$ cat config.mk
export PLATFORM = asap7
export DESIGN_NAME = td4_seq_flat
export DESIGN_NICKNAME = d
export VERILOG_FILES = /design/src/rtl/td4_seq_if.sv /design/src/rtl/td4_seq.sv /design/src/flat_wrapper.sv
export SDC_FILE = /design/constraint.sdc
export NUM_CORES = 1
export LEC_CHECK = 0
export BUFFER_PORTS_ARGS = -buffer_cell BUFx2_ASAP7_75t_R
export CORE_ASPECT_RATIO = 2
export CORE_UTILIZATION = 40
export CORNER = TC
export CTS_BUF_LIST = BUFx2_ASAP7_75t_R BUFx4_ASAP7_75t_R BUFx8_ASAP7_75t_R
export DETAILED_ROUTE_END_ITERATION = 12
export PLACE_DENSITY_LB_ADDON = 0.05
export SLEW_MARGIN = 40
export SYNTH_ARGS = -nofsm -noshare
export SYNTH_HDL_FRONTEND = slang
export SYNTH_SLANG_ARGS = --single-unit
$ cat constraint.sdc
# times in ps, capacitances in fF
create_clock -name clk -period 658 [get_ports clk]
set_clock_uncertainty 10 [all_clocks]
set_input_delay 131.6 -clock clk [delete_from_list [all_inputs] [get_ports clk]]
set_output_delay 131.6 -clock clk [all_outputs]
set_load 3 [all_outputs]
$ cat src/rtl/td4_seq_if.sv
// Bus bundle between the TD4 sequencer and its datapath/ROM.
// master = sequencer side, slave = datapath/ROM side.
// Optional macro TD4_ILLEGAL_HALT_EN adds the trap signal.
interface td4_seq_if #(
  parameter int unsigned CNT_W = 8
);
  logic             run;
  logic             step;
  logic [7:0]       instr;
  logic             alu_cout;
  logic [3:0]       pc;
  logic [1:0]       sel;
  logic [3:0]       imm;
  logic             ld_a;
  logic             ld_b;
  logic             ld_out;
  logic             carry;
  logic             busy;
  logic [CNT_W-1:0] retired;

`ifdef TD4_ILLEGAL_HALT_EN
  logic             trap;

  modport master (
    input  run, step, instr, alu_cout,
    output pc, sel, imm, ld_a, ld_b, ld_out, carry, busy, retired, trap
  );

  modport slave (
    output run, step, instr, alu_cout,
    input  pc, sel, imm, ld_a, ld_b, ld_out, carry, busy, retired, trap
  );
`else
  modport master (
    input  run, step, instr, alu_cout,
    output pc, sel, imm, ld_a, ld_b, ld_out, carry, busy, retired
  );

  modport slave (
    output run, step, instr, alu_cout,
    input  pc, sel, imm, ld_a, ld_b, ld_out, carry, busy, retired
  );
`endif
endinterface

$ cat src/rtl/td4_seq.sv
// TD4 instruction sequencer / control unit.
// Owns pc, carry, IR and the retired counter; fetches from the program ROM,
// decodes, and drives ALU source select, immediate and register-load strobes.
// Optional macro TD4_ILLEGAL_HALT_EN: undefined opcodes enter a sticky TRAP
// state instead of executing as NOPs.
module td4_seq #(
  parameter int unsigned ROM_LAT = 1,  // cycles from pc change to valid instr, >= 1
  parameter int unsigned CNT_W   = 8
) (
  input logic       clk,
  input logic       rst,
  td4_seq_if.master bus
);

  localparam int unsigned FetchW = (ROM_LAT > 1) ? $clog2(ROM_LAT) : 1;
  localparam logic [FetchW-1:0] FetchLast = FetchW'(ROM_LAT - 1);

  // Load strobe mask, ordered {ld_a, ld_b, ld_out}
  localparam logic [2:0] LdA   = 3'b100;
  localparam logic [2:0] LdB   = 3'b010;
  localparam logic [2:0] LdOut = 3'b001;

  typedef enum logic [1:0] {
    StHalt,
    StFetch,
    StExec,
    StTrap
  } state_e;

  state_e           state_q, state_d;
  logic [FetchW-1:0] fcnt_q, fcnt_d;
  logic [3:0]       pc_q, pc_d;
  logic             carry_q, carry_d;
  logic [7:0]       ir_q, ir_d;
  logic [CNT_W-1:0] retired_q, retired_d;

  logic [3:0] op;
  logic [1:0] dec_sel;
  logic [2:0] dec_ld;
  logic       is_alu;
  logic       is_jnc;
  logic       is_jmp;
  logic [2:0] ld;

  assign op = ir_q[7:4];

  // Opcode decode: ALU source, target register, and instruction class
  always_comb begin
    dec_sel = 2'b11;
    dec_ld  = 3'b000;
    is_alu  = 1'b0;
    is_jnc  = 1'b0;
    is_jmp  = 1'b0;
    case (op)
      4'h0: begin dec_sel = 2'b00; dec_ld = LdA;   is_alu = 1'b1; end
      4'h1: begin dec_sel = 2'b01; dec_ld = LdA;   is_alu = 1'b1; end
      4'h2: begin dec_sel = 2'b10; dec_ld = LdA;   is_alu = 1'b1; end
      4'h3: begin dec_sel = 2'b11; dec_ld = LdA;   is_alu = 1'b1; end
      4'h4: begin dec_sel = 2'b00; dec_ld = LdB;   is_alu = 1'b1; end
      4'h5: begin dec_sel = 2'b01; dec_ld = LdB;   is_alu = 1'b1; end
      4'h6: begin dec_sel = 2'b10; dec_ld = LdB;   is_alu = 1'b1; end
      4'h7: begin dec_sel = 2'b11; dec_ld = LdB;   is_alu = 1'b1; end
      4'h9: begin dec_sel = 2'b01; dec_ld = LdOut; is_alu = 1'b1; end
      4'hB: begin dec_sel = 2'b11; dec_ld = LdOut; is_alu = 1'b1; end
      4'hE: is_jnc = 1'b1;
      4'hF: is_jmp = 1'b1;
      default: ;  // 8, A, C, D: undefined
    endcase
  end

`ifdef TD4_ILLEGAL_HALT_EN
  logic illegal;
  assign illegal = !(is_alu || is_jnc || is_jmp);
`endif

  // Next-state logic: fetch sequencing and architectural updates at EXEC end
  always_comb begin
    state_d   = state_q;
    fcnt_d    = fcnt_q;
    pc_d      = pc_q;
    carry_d   = carry_q;
    ir_d      = ir_q;
    retired_d = retired_q;
    case (state_q)
      StHalt: begin
        // busy is 0 here, so this is the only place step is honoured
        if (bus.run || bus.step) begin
          state_d = StFetch;
          fcnt_d  = '0;
        end
      end
      StFetch: begin
        if (fcnt_q == FetchLast) begin
          ir_d    = bus.instr;
          state_d = StExec;
        end else begin
          fcnt_d = fcnt_q + FetchW'(1);
        end
      end
      StExec: begin
        retired_d = retired_q + CNT_W'(1);
        pc_d      = pc_q + 4'd1;
        // Jumps and undefined opcodes clear carry; JNC tests the old value
        carry_d   = is_alu ? bus.alu_cout : 1'b0;
        if (is_jmp || (is_jnc && !carry_q)) begin
          pc_d = ir_q[3:0];
        end
        fcnt_d  = '0;
        state_d = bus.run ? StFetch : StHalt;
`ifdef TD4_ILLEGAL_HALT_EN
        if (illegal) begin
          pc_d      = pc_q;
          carry_d   = carry_q;
          retired_d = retired_q;
          state_d   = StTrap;
        end
`endif
      end
`ifdef TD4_ILLEGAL_HALT_EN
      StTrap: state_d = StTrap;  // only rst leaves
`endif
      default: state_d = StHalt;
    endcase
  end

  // State registers with synchronous reset
  always_ff @(posedge clk) begin
    if (rst) begin
      state_q   <= StHalt;
      fcnt_q    <= '0;
      pc_q      <= 4'd0;
      carry_q   <= 1'b0;
      ir_q      <= 8'h00;
      retired_q <= '0;
    end else begin
      state_q   <= state_d;
      fcnt_q    <= fcnt_d;
      pc_q      <= pc_d;
      carry_q   <= carry_d;
      ir_q      <= ir_d;
      retired_q <= retired_d;
    end
  end

  // Load strobes: only in EXEC, and never in a reset cycle
  always_comb begin
    ld = 3'b000;
    if ((state_q == StExec) && !rst) begin
      ld = dec_ld;
    end
  end

  assign bus.ld_a    = ld[2];
  assign bus.ld_b    = ld[1];
  assign bus.ld_out  = ld[0];
  assign bus.sel     = dec_sel;
  assign bus.imm     = ir_q[3:0];
  assign bus.pc      = pc_q;
  assign bus.carry   = carry_q;
  assign bus.busy    = (state_q == StFetch) || (state_q == StExec);
  assign bus.retired = retired_q;
`ifdef TD4_ILLEGAL_HALT_EN
  assign bus.trap    = (state_q == StTrap);
`endif

endmodule

$ cat src/flat_wrapper.sv
// flat-port wrapper written by rule: the top's interface ports become plain ports
module td4_seq_flat 
#(
  parameter int unsigned ROM_LAT = 1,                                               
  parameter int unsigned CNT_W   = 8
)
  (clk, rst, bus_run, bus_step, bus_instr, bus_alu_cout, bus_pc, bus_sel, bus_imm, bus_ld_a, bus_ld_b, bus_ld_out, bus_carry, bus_busy, bus_retired);
  td4_seq_if #(.CNT_W(CNT_W)) bus_i ();
  input logic clk;
  input logic rst;
  input wire logic [$bits(bus_i.run)-1:0] bus_run;
  input wire logic [$bits(bus_i.step)-1:0] bus_step;
  input wire logic [$bits(bus_i.instr)-1:0] bus_instr;
  input wire logic [$bits(bus_i.alu_cout)-1:0] bus_alu_cout;
  output wire logic [$bits(bus_i.pc)-1:0] bus_pc;
  output wire logic [$bits(bus_i.sel)-1:0] bus_sel;
  output wire logic [$bits(bus_i.imm)-1:0] bus_imm;
  output wire logic [$bits(bus_i.ld_a)-1:0] bus_ld_a;
  output wire logic [$bits(bus_i.ld_b)-1:0] bus_ld_b;
  output wire logic [$bits(bus_i.ld_out)-1:0] bus_ld_out;
  output wire logic [$bits(bus_i.carry)-1:0] bus_carry;
  output wire logic [$bits(bus_i.busy)-1:0] bus_busy;
  output wire logic [$bits(bus_i.retired)-1:0] bus_retired;
  assign bus_i.run = bus_run;
  assign bus_i.step = bus_step;
  assign bus_i.instr = bus_instr;
  assign bus_i.alu_cout = bus_alu_cout;
  assign bus_pc = bus_i.pc;
  assign bus_sel = bus_i.sel;
  assign bus_imm = bus_i.imm;
  assign bus_ld_a = bus_i.ld_a;
  assign bus_ld_b = bus_i.ld_b;
  assign bus_ld_out = bus_i.ld_out;
  assign bus_carry = bus_i.carry;
  assign bus_busy = bus_i.busy;
  assign bus_retired = bus_i.retired;
  td4_seq #(.ROM_LAT(ROM_LAT), .CNT_W(CNT_W)) u_core (.clk(clk), .rst(rst), .bus(bus_i));
endmodule
Yosys cells after proc, flatten, opt, wreduce, memory -nomap -nowiden --
Cells that the tools add are included.
Word-level totals: register bits after elaboration 24, bits of input ports 13, logic and storage cells 60, output and inout port bits 23
Cells by class: mux-type cells 15, bitwise gates (word level) 1, equality and inequality tests 15, reductions and logical operators 20, add/sub/neg operators 3
Operators with widths (number):
- $eq 4x3->1 const B | 4
- $eq 4x4->1 const B | 4
- $pmux 2 s3 | 2
- $reduce_or 10->1 | 1
- $pmux 3 s3 | 1
- $add 8x1->8 const B | 1
- $eq 4x2->1 const B | 2
- $reduce_or 4->1 | 2
- $mux 1 | 7
- $reduce_and 2->1 | 3
- $reduce_or 2->1 | 3
- $add 4x1->4 const B | 1
- $eq 4x1->1 const B | 1
- $logic_not 4->1 | 1
- $mux 2 | 2
- $mux 4 | 1
- $logic_or 1x1->1 | 3
- $mux 3 | 1
- $pmux 1 s3 | 1
- $reduce_bool 3->1 | 1
- $reduce_or 3->1 | 1
- $eq 2x1->1 const B | 1
- $eq 2x2->1 const B | 1
- $logic_and 1x1->1 | 2
- other kinds (6) | 7

Longest topological paths before layout --
Gate-level depths: netlist (run 1).
word-level depth 5, mapped depth 6, depth with buffers taken out 4

Worst setup path before layout (run 1) --
Ideal clock, no wire load.
path type input to output, start input port rst, end output port bus_ld_a, arrival time 218.0 ps, stages 3, buffers on the path 1, data required time 516.4 ps, setup slack 298.4 ps, cell sequence INVx1 BUFx2 AND4x1
On the way: longest elaborated chain between the ends 3
RTL lines:
- from (decl) | line flat_wrapper.sv:10 | input logic rst;
- $logic_not 1->1 | line td4_seq.sv:148 | if ((state_q == StExec) && !rst) begin
- $logic_and 1x1->1 | line td4_seq.sv:148
- $mux 3 | line td4_seq.sv:148
- to (decl) | line flat_wrapper.sv:18 | output wire logic [$bits(bus_i.ld_a)-1:0] bus_ld_a;
Every way passes these cells.

Worst setup path in the final report (run 1) --
start register u_core.state_q[1], end output port bus_ld_out
On the way: longest elaborated chain between the ends 3
RTL lines:
- from (decl) | line td4_seq.sv:30 | state_e state_q, state_d;
- from (signal assigned) | line td4_seq.sv:129 | state_q <= StHalt;
- from (signal assigned) | line td4_seq.sv:136 | state_q <= state_d;
- $eq 2x2->1 | line td4_seq.sv:148
- $logic_and 1x1->1 | line td4_seq.sv:148
- $mux 3 | line td4_seq.sv:148
- to (decl) | line flat_wrapper.sv:20 | output wire logic [$bits(bus_i.ld_out)-1:0] bus_ld_out;
Every way passes these cells.

==> results of run 1 <==
==> cells by family (layout without fill, tap and decap cells) <==
logic type	Yosys count	count (layout)
xor gates and xnor gates	2	2
AOI/OAI and AO/OA	35	35
DFF	23	23
and+or+nand+nor	46	46
buffers and inverters	35	64
==> worst register-to-register path: cells and delay by family, from the launching register on <==
family,cells,stage delay (ps)
AOI/OAI and AO/OA,1,28
and+or+nand+nor,2,78
DFF,1,109
buffers and inverters,1,36
==> cell usage after synthesis (3+ instances only) <==
cell                  number
OAI21x1_ASAP7_75t_R        3
DFFHQNx1_ASAP7_75t_R      23
AND2x2_ASAP7_75t_R         6
AND4x1_ASAP7_75t_R         5
BUFx3_ASAP7_75t_R          3
AO21x1_ASAP7_75t_R        13
BUFx2_ASAP7_75t_R          7
INVx1_ASAP7_75t_R         22
OR3x1_ASAP7_75t_R          7
NAND2x1_ASAP7_75t_R        7
OA21x2_ASAP7_75t_R         5
NOR2x1_ASAP7_75t_R         4
AND3x1_ASAP7_75t_R         6
OA211x2_ASAP7_75t_R        8
==> per-stage QoR <==
| step | instance area, um^2 | setup WS [ps] | hold slack [ps] |
|---|---|---|---|
| floorplan | 17.1 | 298 | 63.8 |
| global placement | 20.8 | 219 | 66.9 |
| detailed placement | 20.8 | 217 | 69.0 |
| CTS | 21.1 | 199 | 67.0 |
| global route | 21.1 | 190 | 68.3 |
| finish | 21.1 | 202 | 66.7 |
==> flip-flops by register name, indices dropped and copies added, names as in the netlist <==
name and flops:
u_core.bus.carry 1, u_core.ir_q 8, u_core.bus.retired 8, u_core.bus.pc 4, u_core.state_q 2
==> layer usage <==
layer / global-route usage, % / part of all wire [%]
M2: 9.51 / 32
M3: 13.4 / 54
M4: 2.37 / 7.8
M5: 3.25 / 5.8
M6: 0 / 0
M7: 0 / 0
==> where the power goes <==
part	total [mW]	switching (mW)	internal [mW]
combinational	0.0155	0.00798	0.00753
clock	0.0180	0.0129	0.00515
sequential	0.0467	0.00275	0.0439
total	0.0802	0.0236	0.0566
==> layout make-up <==
cell class / count / area [um^2]
Sequential cell: 23 / 6.71
Clock inverter: 1 / 0.0583
Clock buffer: 3 / 0.219
Tap cell: 66 / 1.92
Inverter: 25 / 1.15
Multi-Input combinational cell: 83 / 8.51
Timing Repair Buffer: 35 / 2.55
Fill cell: 251 / 19.8
==> layout by cell type (no fill, tap or decap), drive strengths merged, types with 3 or more instances in the layout <==
cell    count
BUF        38
INV        26
AO21       14
OA211       8
OAI21       3
NOR2        4
AND3        8
AND2        6
DFFHQN     23
NAND2       7
OA21        5
OR3         7
AND4        5
==> worst min-delay path by stage <==
stage                     cells past startpoint                            endpoint                                from
final                                         2  u_core.bus.retired[4]$_SDFFE_PP0P_  u_core.bus.retired[4]$_SDFFE_PP0P_
after floorplan                               2      u_core.state_q[0]$_SDFFE_PP0P_      u_core.state_q[0]$_SDFFE_PP0P_
after CTS                                     2  u_core.bus.retired[4]$_SDFFE_PP0P_  u_core.bus.retired[4]$_SDFFE_PP0P_
after global routing                          2       u_core.bus.pc[0]$_SDFFE_PP0P_         u_core.ir_q[0]$_SDFFE_PP0P_
after detailed placement                      2  u_core.bus.retired[4]$_SDFFE_PP0P_  u_core.bus.retired[4]$_SDFFE_PP0P_
after global placement                        2       u_core.bus.pc[0]$_SDFFE_PP0P_         u_core.ir_q[0]$_SDFFE_PP0P_
==> results.sh, run 1 <==
export IMPL_synth_seq_area_share_pct=39.1
export IMPL_grt_start_max_net_pins=24
export IMPL_synthToLayoutAreaGrowth_pct=23.2
export IMPL_post_synth_xor_area_fraction_pct=1.87
export IMPL_worst_path_bufs_invs=3
export IMPL_synth_adder_area_share_pct=0
export IMPL_boundaryPins=36
export IMPL_finish_net_count=184
export IMPL_clockRootBuffer="BUFx2_ASAP7_75t_R"
export IMPL_p_per_area_mw_per_mm2=3800
export IMPL_placeableCoreArea_um2=40.9
export IMPL_m2_length_um=109
export IMPL_clkTransAtPathRegs_ps=42
export IMPL_cts_tree="built"
export IMPL_worstRegToRegCells=4
export IMPL_diodes=0
export IMPL_cp_cell_sequence="INVx2 > NAND2x1 > OR5x1 > INVx1 > BUFx2"
export IMPL_synthesis_instances=141
export IMPL_dr_total_vias=1291
export IMPL_floorplan_initialDensity_pct=41.9
export IMPL_cts_htree_levels=1
export IMPL_timing_critical_path_required_ps=516
export IMPL_max_clock_freq_mhz=2190
export IMPL_core_rowCount=33
export IMPL_yosys_most_used_dff="DFFHQNx1_ASAP7_75t_R"
export IMPL_chipHeight_um=11.3
export IMPL_critical_path_top_delay_family="flip-flops"
export IMPL_status="finished, final reports clean"
export IMPL_grt_setup_unrepaired="false"
export IMPL_power_leakage_nw=18.5
export IMPL_drt_pass1_iterations=2
export IMPL_placed_instances=232
export IMPL_worstSetupEndpointType="output port"
export IMPL_die_width_um=6.63
export IMPL_drive_above_1_share_pct=40.6
export IMPL_numPortBuffers=35
export IMPL_antenna_violating_nets_post_route=0
export IMPL_final_setup_tns_ps=0
export IMPL_syn_nets=154
export IMPL_drt_drc_violations_left=0
export IMPL_cts_resized=0
export IMPL_dr_first_iter_drc_count=25
export IMPL_finalSetupViolations=0
export IMPL_route_m3_wl_um=187
export IMPL_worstMarginPinSlew_ps=140
export IMPL_critPathKind="reg2out"
export IMPL_synth_area_top_cells="DFFHQNx1_ASAP7_75t_R, AO21x1_ASAP7_75t_R, INVx1_ASAP7_75t_R, OA211x2_ASAP7_75t_R, NAND2x1_ASAP7_75t_R"
export IMPL_slew_limit_headroom_pct=56.2
export IMPL_post_synth_top_area_cell="DFFHQNx1_ASAP7_75t_R"
export IMPL_cts_post_setup_buffers_inserted=0
export IMPL_timing_hold_worst_class="reg2reg"
export IMPL_post_synth_num_cell_types=28
export IMPL_tritoncts_num_buffers=3
export IMPL_main_combinational_cell_family_by_area_after_synthesis="simple AND/OR/NAND/NOR gates"
export IMPL_clk_insertion_delay_late_ps=50
export IMPL_max_slew_vio_count=0
export IMPL_setup_worst_path_end="bus_ld_out"
export IMPL_crit_path_start="u_core.state_q[1]$_SDFFE_PP0P_"
export IMPL_rr_endpoint="u_core.bus.pc[0]$_SDFFE_PP0P_"
export IMPL_first_pass_grt_wire_length_um=562
export IMPL_hold_viol_final=0
export IMPL_yosysWarningCount=1
export IMPL_detailed_place_hpwl_um=275
export IMPL_min_period_ps=456
export IMPL_synth_seq_cells=23
export IMPL_grt_util_all_layers_pct=5.91
export IMPL_tritoncts_num_sinks=23
export IMPL_final_cell_count_no_fill=236
export IMPL_max_cap_violations=0
export IMPL_ir_worst_vdd_mv=1.09
export IMPL_ys_async_sr_fraction_pct=0
export IMPL_crit_arrival_ps=315
export IMPL_cp_max_fo=16
export IMPL_slowest_delay_ps=104
export IMPL_syn_cell_area_um2=17.1
export IMPL_syn_area_per_cell_um2=0.122
export IMPL_dieArea_um2=74.6
export IMPL_routed_via_density=5.47
export IMPL_timing_critical_path_from_type="flop"
export IMPL_synth_top_area_share_pct=39.1
export IMPL_totalPowerFinal_mw=0.0802
export IMPL_postCtsHoldBufs=0
export IMPL_path_depth=5
export IMPL_m4_length_um=27
export IMPL_final_gp_congestion=0.518
export IMPL_final_core_util_pct=51.7
export IMPL_total_length_of_routed_wires_um=344
export IMPL_r2r_start="u_core.state_q[1]$_SDFFE_PP0P_"
export IMPL_final_period_utilization_pct=69.3
export IMPL_synth_simple_area_share_pct=25.8
export IMPL_routed_wire_length_per_instance_um=1.46
export IMPL_crit_path_top_delay_cell="DFFHQNx1_ASAP7_75t_R"
export IMPL_synth_compound_gate_area_share_pct=22.0
export IMPL_ff2ff_setup_slack_ps=384
export IMPL_max_clock_path_buffers=2
export IMPL_first_global_vias=1367
export IMPL_grt_overflow=0
(Power assumes the default switching activity.)
==> run 2, diff against run 1 <==
==> constraint.sdc (replaced) <==
# times in ps, capacitances in fF
create_clock -name clk -period 460 [get_ports clk]
set_clock_uncertainty 10 [all_clocks]
set_input_delay 92 -clock clk [delete_from_list [all_inputs] [get_ports clk]]
set_output_delay 92 -clock clk [all_outputs]
set_load 3 [all_outputs]
==> results.sh, run 2 (synthesis results as in run 1) <==
export IMPL_total_length_of_routed_wires_um=346
export IMPL_final_gp_congestion=0.519
export IMPL_layout_cells_most_common="BUFx2_ASAP7_75t_R"
export IMPL_timing_critical_path_from_type="flop"
export IMPL_m2_length_um=110
export IMPL_finish_net_count=186
export IMPL_timing_critical_path_required_ps=358
export IMPL_max_clock_path_buffers=2
export IMPL_min_period_ps=380
export IMPL_final_cell_count_no_fill=238
export IMPL_max_cap_violations=0
export IMPL_comb_power_share_pct=19.9
export IMPL_critPathKind="reg2out"
export IMPL_diodes=0
export IMPL_ff2ff_setup_slack_ps=216
export IMPL_grt_util_all_layers_pct=5.94
export IMPL_drt_pass1_iterations=2
export IMPL_final_setup_tns_ps=0
export IMPL_worstSetupEndpointType="output port"
export IMPL_worstMarginPinSlew_ps=78.0
export IMPL_first_global_vias=1307
export IMPL_p_per_area_mw_per_mm2=5470
export IMPL_final_period_utilization_pct=82.7
export IMPL_min_delay_worst_endpoint="u_core.bus.pc[1]$_SDFFE_PP0P_"
export IMPL_leading_cell_types_in_the_layout_fill_and_taps_excluded="BUFx2_ASAP7_75t_R, DFFHQNx1_ASAP7_75t_R, INVx1_ASAP7_75t_R"
export IMPL_tritoncts_num_sinks=23
export IMPL_boundaryPins=36
export IMPL_cts_post_setup_buffers_inserted=0
export IMPL_tritoncts_num_buffers=3
export IMPL_timing_hold_worst_class="in2reg"
export IMPL_numPortBuffers=35
export IMPL_grt_start_max_net_pins=23
export IMPL_clk_insertion_delay_late_ps=49
export IMPL_clkTransAtPathRegs_ps=40
export IMPL_routed_wire_length_per_instance_um=1.45
export IMPL_dr_total_vias=1277
export IMPL_min_delay_path_depth=2
export IMPL_cell_internal_pwr_mw=0.0828
export IMPL_floorplan_initialDensity_pct=41.9
export IMPL_max_slew_vio_count=0
export IMPL_slew_limit_headroom_pct=75.6
export IMPL_first_pass_grt_wire_length_um=563
export IMPL_dr_first_iter_drc_count=47
export IMPL_routed_via_density=5.37
export IMPL_clkPwrFrac_pct=23.5
export IMPL_r2r_start="u_core.state_q[0]$_SDFFE_PP0P_"
export IMPL_dieArea_um2=74.6
export IMPL_drive_above_1_share_pct=41.3
export IMPL_core_rowCount=33
export IMPL_cp_max_fo=16
export IMPL_power_leakage_nw=18.8
export IMPL_ir_worst_vdd_mv=1.84
export IMPL_rr_endpoint="u_core.bus.retired[4]$_SDFFE_PP0P_"
export IMPL_placed_instances=234
export IMPL_detailed_place_hpwl_um=281
export IMPL_status="finished, final reports clean"
export IMPL_route_m3_wl_um=189
export IMPL_p_seq_share_pct=56.6
export IMPL_chipHeight_um=11.3
export IMPL_synthToLayoutAreaGrowth_pct=24.3
export IMPL_cts_tree="built"
export IMPL_grt_setup_unrepaired="false"
export IMPL_cts_resized=0
export IMPL_netSwitchingPower_mw=0.0338
export IMPL_drt_drc_violations_left=0
export IMPL_holdCritStartpoint="rst"
export IMPL_hold_viol_final=0
export IMPL_die_width_um=6.63
export IMPL_finalSetupViolations=0
export IMPL_antenna_violating_nets_post_route=0
export IMPL_max_clock_freq_mhz=2630
export IMPL_crit_arrival_ps=278
export IMPL_m4_length_um=25
export IMPL_cts_htree_levels=1
export IMPL_sw_frac_of_total_pct=29.0
export IMPL_postCtsHoldBufs=0
export IMPL_clockRootBuffer="BUFx2_ASAP7_75t_R"
export IMPL_worstRegToRegCells=4
export IMPL_grt_overflow=0
export IMPL_placeableCoreArea_um2=40.9
==> run 2: cell types whose count changed in the layout (fill, tap and decap cells not counted) <==
cell,delta
BUFx2_ASAP7_75t_R,+1
BUFx3_ASAP7_75t_R,+2
INVx2_ASAP7_75t_R,-1
==> run 2: cell type report <==
cell class                      instances  area [um^2]
Fill cell                             248         19.6
Multi-Input combinational cell         83         8.51
Sequential cell                        23         6.71
Timing Repair Buffer                   37         2.73
Tap cell                               66         1.92
Inverter                               25         1.15
Clock buffer                            4        0.292
==> run 2: how the worst max path moves through the flow <==
stage / startpoint / end / cells after the start
3_5_place_dp: u_core.state_q[1]$_SDFFE_PP0P_ / bus_ld_out / 6
5_1_grt: u_core.state_q[1]$_SDFFE_PP0P_ / bus_ld_out / 6
4_1_cts: u_core.state_q[1]$_SDFFE_PP0P_ / bus_ld_out / 6
6_report: u_core.state_q[1]$_SDFFE_PP0P_ / bus_ld_out / 6
3_3_place_gp: u_core.state_q[1]$_SDFFE_PP0P_ / bus_ld_out / 6
2_1_floorplan: u_core.state_q[1]$_SDFFE_PP0P_ / bus_ld_out / 4
==> run 2: metal layers <==
metal	up-vias	track usage, %	share of wire, %
M7	-	0	0
M6	0	0	0
M5	0	3.13	6.1
M4	23	2.25	7.2
M3	64	13.4	55
M2	652	9.88	32
M1	538	-	-
==> run 2: power groups by stage <==
stage / Sequential, mW / Combinational, mW / Clock [mW]
floorplan: 0.0682 / 0.0186 / 0
global placement: 0.0688 / 0.0234 / 0
detailed placement: 0.0688 / 0.0234 / 0
CTS: 0.0661 / 0.0235 / 0.0275
global route: 0.0663 / 0.0244 / 0.0286
finish: 0.0661 / 0.0232 / 0.0274
==> run 2: critical path, stage by stage (launching register included) <==
cell	delay, ps
DFFHQNx1_ASAP7_75t_R	56
BUFx3_ASAP7_75t_R	33
INVx2_ASAP7_75t_R	23
NAND2x1_ASAP7_75t_R	29
OR5x1_ASAP7_75t_R	53
INVx1_ASAP7_75t_R	11
BUFx2_ASAP7_75t_R	23
==> run 2: through the flow <==
step | hold slack [ps] | power, mW | worst slack [ps] | cell area (um^2) | utilization, %
3_5_place_dp | 67.6 | 0.0922 | 142 | 21.0 | 51.4
6_report | 43.1 | 0.117 | 79.6 | 21.3 | 52.1
2_1_floorplan | 63.8 | 0.0868 | 170 | 17.1 | -
4_1_cts | 44.3 | 0.117 | 79.3 | 21.3 | 52.1
5_1_grt | 43.8 | 0.119 | 70.7 | 21.3 | 52.1
3_3_place_gp | 66.5 | 0.0921 | 143 | 21.0 | 51.4
==> run 3, diff against run 2 <==
--- a/config.mk
+++ b/config.mk
@@ -5,6 +5,7 @@
 export SDC_FILE = /design/constraint.sdc
 export NUM_CORES = 1
 export LEC_CHECK = 0
+export ABC_AREA = 1
 export BUFFER_PORTS_ARGS = -buffer_cell BUFx2_ASAP7_75t_R
 export CORE_ASPECT_RATIO = 2
 export CORE_UTILIZATION = 40
==> constraint.sdc (replaced) <==
# times in ps, capacitances in fF
create_clock -name clk -period 360 [get_ports clk]
set_clock_uncertainty 10 [all_clocks]
set_input_delay 72 -clock clk [delete_from_list [all_inputs] [get_ports clk]]
set_output_delay 72 -clock clk [all_outputs]
set_load 3 [all_outputs]
==> results.sh, run 3 <==
export IMPL_status="finished, final reports clean"
export IMPL_drt_pass1_iterations=2
export IMPL_cell_internal_pwr_mw=0.103
export IMPL_clkPwrFrac_pct=23.8
export IMPL_cp_max_fo=12
export IMPL_timing_critical_path_required_ps=278
export IMPL_p_seq_share_pct=58.2
export IMPL_m2_length_um=117
export IMPL_first_pass_grt_wire_length_um=581
export IMPL_grt_util_all_layers_pct=5.22
export IMPL_synth_top_area_share_pct=32.7
export IMPL_cts_htree_levels=1
export IMPL_power_leakage_nw=20.6
export IMPL_comb_power_share_pct=18.0
export IMPL_clk_insertion_delay_late_ps=49
export IMPL_placeableCoreArea_um2=50.2
export IMPL_sw_frac_of_total_pct=29.7
export IMPL_netSwitchingPower_mw=0.0434
export IMPL_min_delay_path_depth=2
export IMPL_floorplan_initialDensity_pct=40.9
export IMPL_grt_setup_unrepaired="false"
export IMPL_max_slew_vio_count=0
export IMPL_chipHeight_um=12.1
export IMPL_timing_critical_path_from_type="flop"
export IMPL_antenna_violating_nets_post_route=0
export IMPL_worstMarginPinSlew_ps=94.0
export IMPL_min_period_ps=317
export IMPL_dr_total_vias=1312
export IMPL_post_synth_num_cell_types=28
export IMPL_final_area_um2=24.4
export IMPL_clkTransAtPathRegs_ps=41
export IMPL_core_rowCount=37
export IMPL_synth_common_cells="NAND2x1_ASAP7_75t_R, DFFHQNx1_ASAP7_75t_R, INVx1_ASAP7_75t_R, AOI21x1_ASAP7_75t_R, NOR2x1_ASAP7_75t_R"
export IMPL_numPortBuffers=35
export IMPL_detailed_place_hpwl_um=288
export IMPL_post_synth_top_area_cell="DFFHQNx1_ASAP7_75t_R"
export IMPL_min_delay_worst_endpoint="u_core.bus.retired[7]$_SDFFE_PP0P_"
export IMPL_max_cap_violations=0
export IMPL_final_cell_count_no_fill=266
export IMPL_slew_limit_headroom_pct=70.6
export IMPL_cts_tree="built"
export IMPL_drive_above_1_share_pct=40.1
export IMPL_die_width_um=7.07
export IMPL_worstRegToRegCells=7
export IMPL_yosysMostFrequentCell="NAND2x1_ASAP7_75t_R"
export IMPL_synth_seq_cells=23
export IMPL_timing_hold_worst_class="in2reg"
export IMPL_layout_cells_most_common="BUFx2_ASAP7_75t_R"
export IMPL_ir_worst_vdd_mv=2.15
export IMPL_cts_resized=0
export IMPL_holdWs_ps=35.9
export IMPL_synth_seq_area_share_pct=32.7
export IMPL_tritoncts_num_sinks=23
export IMPL_synthToLayoutAreaGrowth_pct=19.0
export IMPL_postCtsHoldBufs=0
export IMPL_rr_endpoint="u_core.bus.pc[3]$_SDFFE_PP0P_"
export IMPL_clockRootBuffer="BUFx2_ASAP7_75t_R"
export IMPL_tritoncts_num_buffers=3
export IMPL_final_core_util_pct=48.7
export IMPL_routed_wire_length_per_instance_um=1.29
export IMPL_synthesis_instances=163
export IMPL_finish_net_count=206
export IMPL_final_period_utilization_pct=87.9
export IMPL_dr_first_iter_drc_count=10
export IMPL_final_gp_congestion=0.511
export IMPL_total_length_of_routed_wires_um=344
export IMPL_drt_drc_violations_left=0
export IMPL_max_clock_path_buffers=2
export IMPL_grt_start_max_net_pins=19
export IMPL_ys_async_sr_fraction_pct=0
export IMPL_placed_instances=262
export IMPL_routed_via_density=4.93
export IMPL_critPathKind="reg2out"
export IMPL_final_setup_tns_ps=0
export IMPL_crit_arrival_ps=235
export IMPL_syn_nets=176
export IMPL_leading_cell_types_in_the_layout_fill_and_taps_excluded="BUFx2_ASAP7_75t_R, NAND2x1_ASAP7_75t_R, DFFHQNx1_ASAP7_75t_R"
export IMPL_ff2ff_setup_slack_ps=120
export IMPL_holdCritStartpoint="rst"
export IMPL_route_m3_wl_um=187
export IMPL_grt_overflow=0
export IMPL_diodes=0
export IMPL_m4_length_um=20
export IMPL_first_global_vias=1356
export IMPL_worstSetupEndpointType="output port"
export IMPL_r2r_start="u_core.state_q[1]$_SDFFE_PP0P_"
export IMPL_placement_cell_area_um2=24.1
export IMPL_synth_area_top_cells="DFFHQNx1_ASAP7_75t_R, NAND2x1_ASAP7_75t_R, AOI21x1_ASAP7_75t_R, OA211x2_ASAP7_75t_R, NOR2x2_ASAP7_75t_R"
export IMPL_cts_post_setup_buffers_inserted=0
export IMPL_syn_area_per_cell_um2=0.126
export IMPL_layout_filler_cells=297
export IMPL_yosys_most_used_dff="DFFHQNx1_ASAP7_75t_R"
export IMPL_p_per_area_mw_per_mm2=5980
export IMPL_boundaryPins=36
export IMPL_yosysWarningCount=1
export IMPL_highest_metal_layer_used_by_the_detailed_router="M5"
export IMPL_finalSetupViolations=0
export IMPL_dieArea_um2=85.7
export IMPL_syn_cell_area_um2=20.5
export IMPL_hold_viol_final=0
export IMPL_max_clock_freq_mhz=3160
[run 3: changes by cell type after synthesis, moves of 5 or more]
| cell | before | now |
|---|---|---|
| OAI21x1_ASAP7_75t_R | 3 | 8 |
| NAND2x1_ASAP7_75t_R | 7 | 26 |
| NOR2x2_ASAP7_75t_R | 0 | 7 |
| AO21x1_ASAP7_75t_R | 13 | 4 |
| NOR2x1_ASAP7_75t_R | 4 | 10 |
| BUFx6f_ASAP7_75t_R | 0 | 5 |
| OR3x1_ASAP7_75t_R | 7 | 1 |
| AOI21x1_ASAP7_75t_R | 2 | 12 |
[run 3: cells by family (layout without fill, tap and decap cells)]
family	Yosys count	in the layout	share of synthesized area (%)
DFF	23	23	32.7
and+or+nand+nor	66	66	34.3
buffers and inverters	38	67	12.7
AOI/OAI and AO/OA	34	34	18.7
xor gates and xnor gates	2	2	1.63
[run 3: layout make-up]
cell class | count | area [um^2] | area share (%)
clock buffers | 4 | 0.292 | 1.19
inverters | 27 | 1.41 | 5.79
flip-flops and latches | 23 | 6.71 | 27.5
repair buffers | 36 | 2.64 | 10.8
well taps | 74 | 2.16 | 8.84
multi-input cells | 102 | 11.2 | 45.9
[run 3: worst max path at each step]
stage,start,endpoint,cells past startpoint
2_1_floorplan,u_core.state_q[1]$_SDFFE_PP0P_,bus_ld_out,5
3_3_place_gp,rst,bus_ld_out,4
3_5_place_dp,rst,bus_ld_out,4
4_1_cts,u_core.state_q[0]$_SDFFE_PP0P_,bus_busy,4
5_1_grt,u_core.state_q[1]$_SDFFE_PP0P_,bus_busy,5
6_report,u_core.state_q[1]$_SDFFE_PP0P_,bus_busy,5
[run 3: power groups by stage]
stage | clock network (mW) | logic, mW | registers [mW]
final | 0.0348 | 0.0264 | 0.0850
after global routing | 0.0370 | 0.0278 | 0.0853
after CTS | 0.0351 | 0.0268 | 0.0850
after detailed placement | 0 | 0.0266 | 0.0885
after global placement | 0 | 0.0266 | 0.0884
after floorplan | 0 | 0.0248 | 0.0870
[run 3: critical path: stages (launching register included)]
cell and delay (ps):
DFFHQNx1_ASAP7_75t_R 67, INVx3_ASAP7_75t_R 15, NAND2x2_ASAP7_75t_R 17, BUFx3_ASAP7_75t_R 37
NAND2x1_ASAP7_75t_R 20, BUFx2_ASAP7_75t_R 27
[run 3: metrics by stage]
step	setup slack [ps]	total power [mW]
after detailed placement	89.8	0.115
after global routing	33.6	0.150
after CTS	42.0	0.147
final	43.5	0.146
after floorplan	105	0.112
after global placement	91.5	0.115
[run 3: metal layers]
metal,GRT usage (%),up-vias
M1,-,561
M2,8.94,684
M3,11.9,46
M4,1.90,21
M5,2.40,0
M6,0,0
M7,0,-
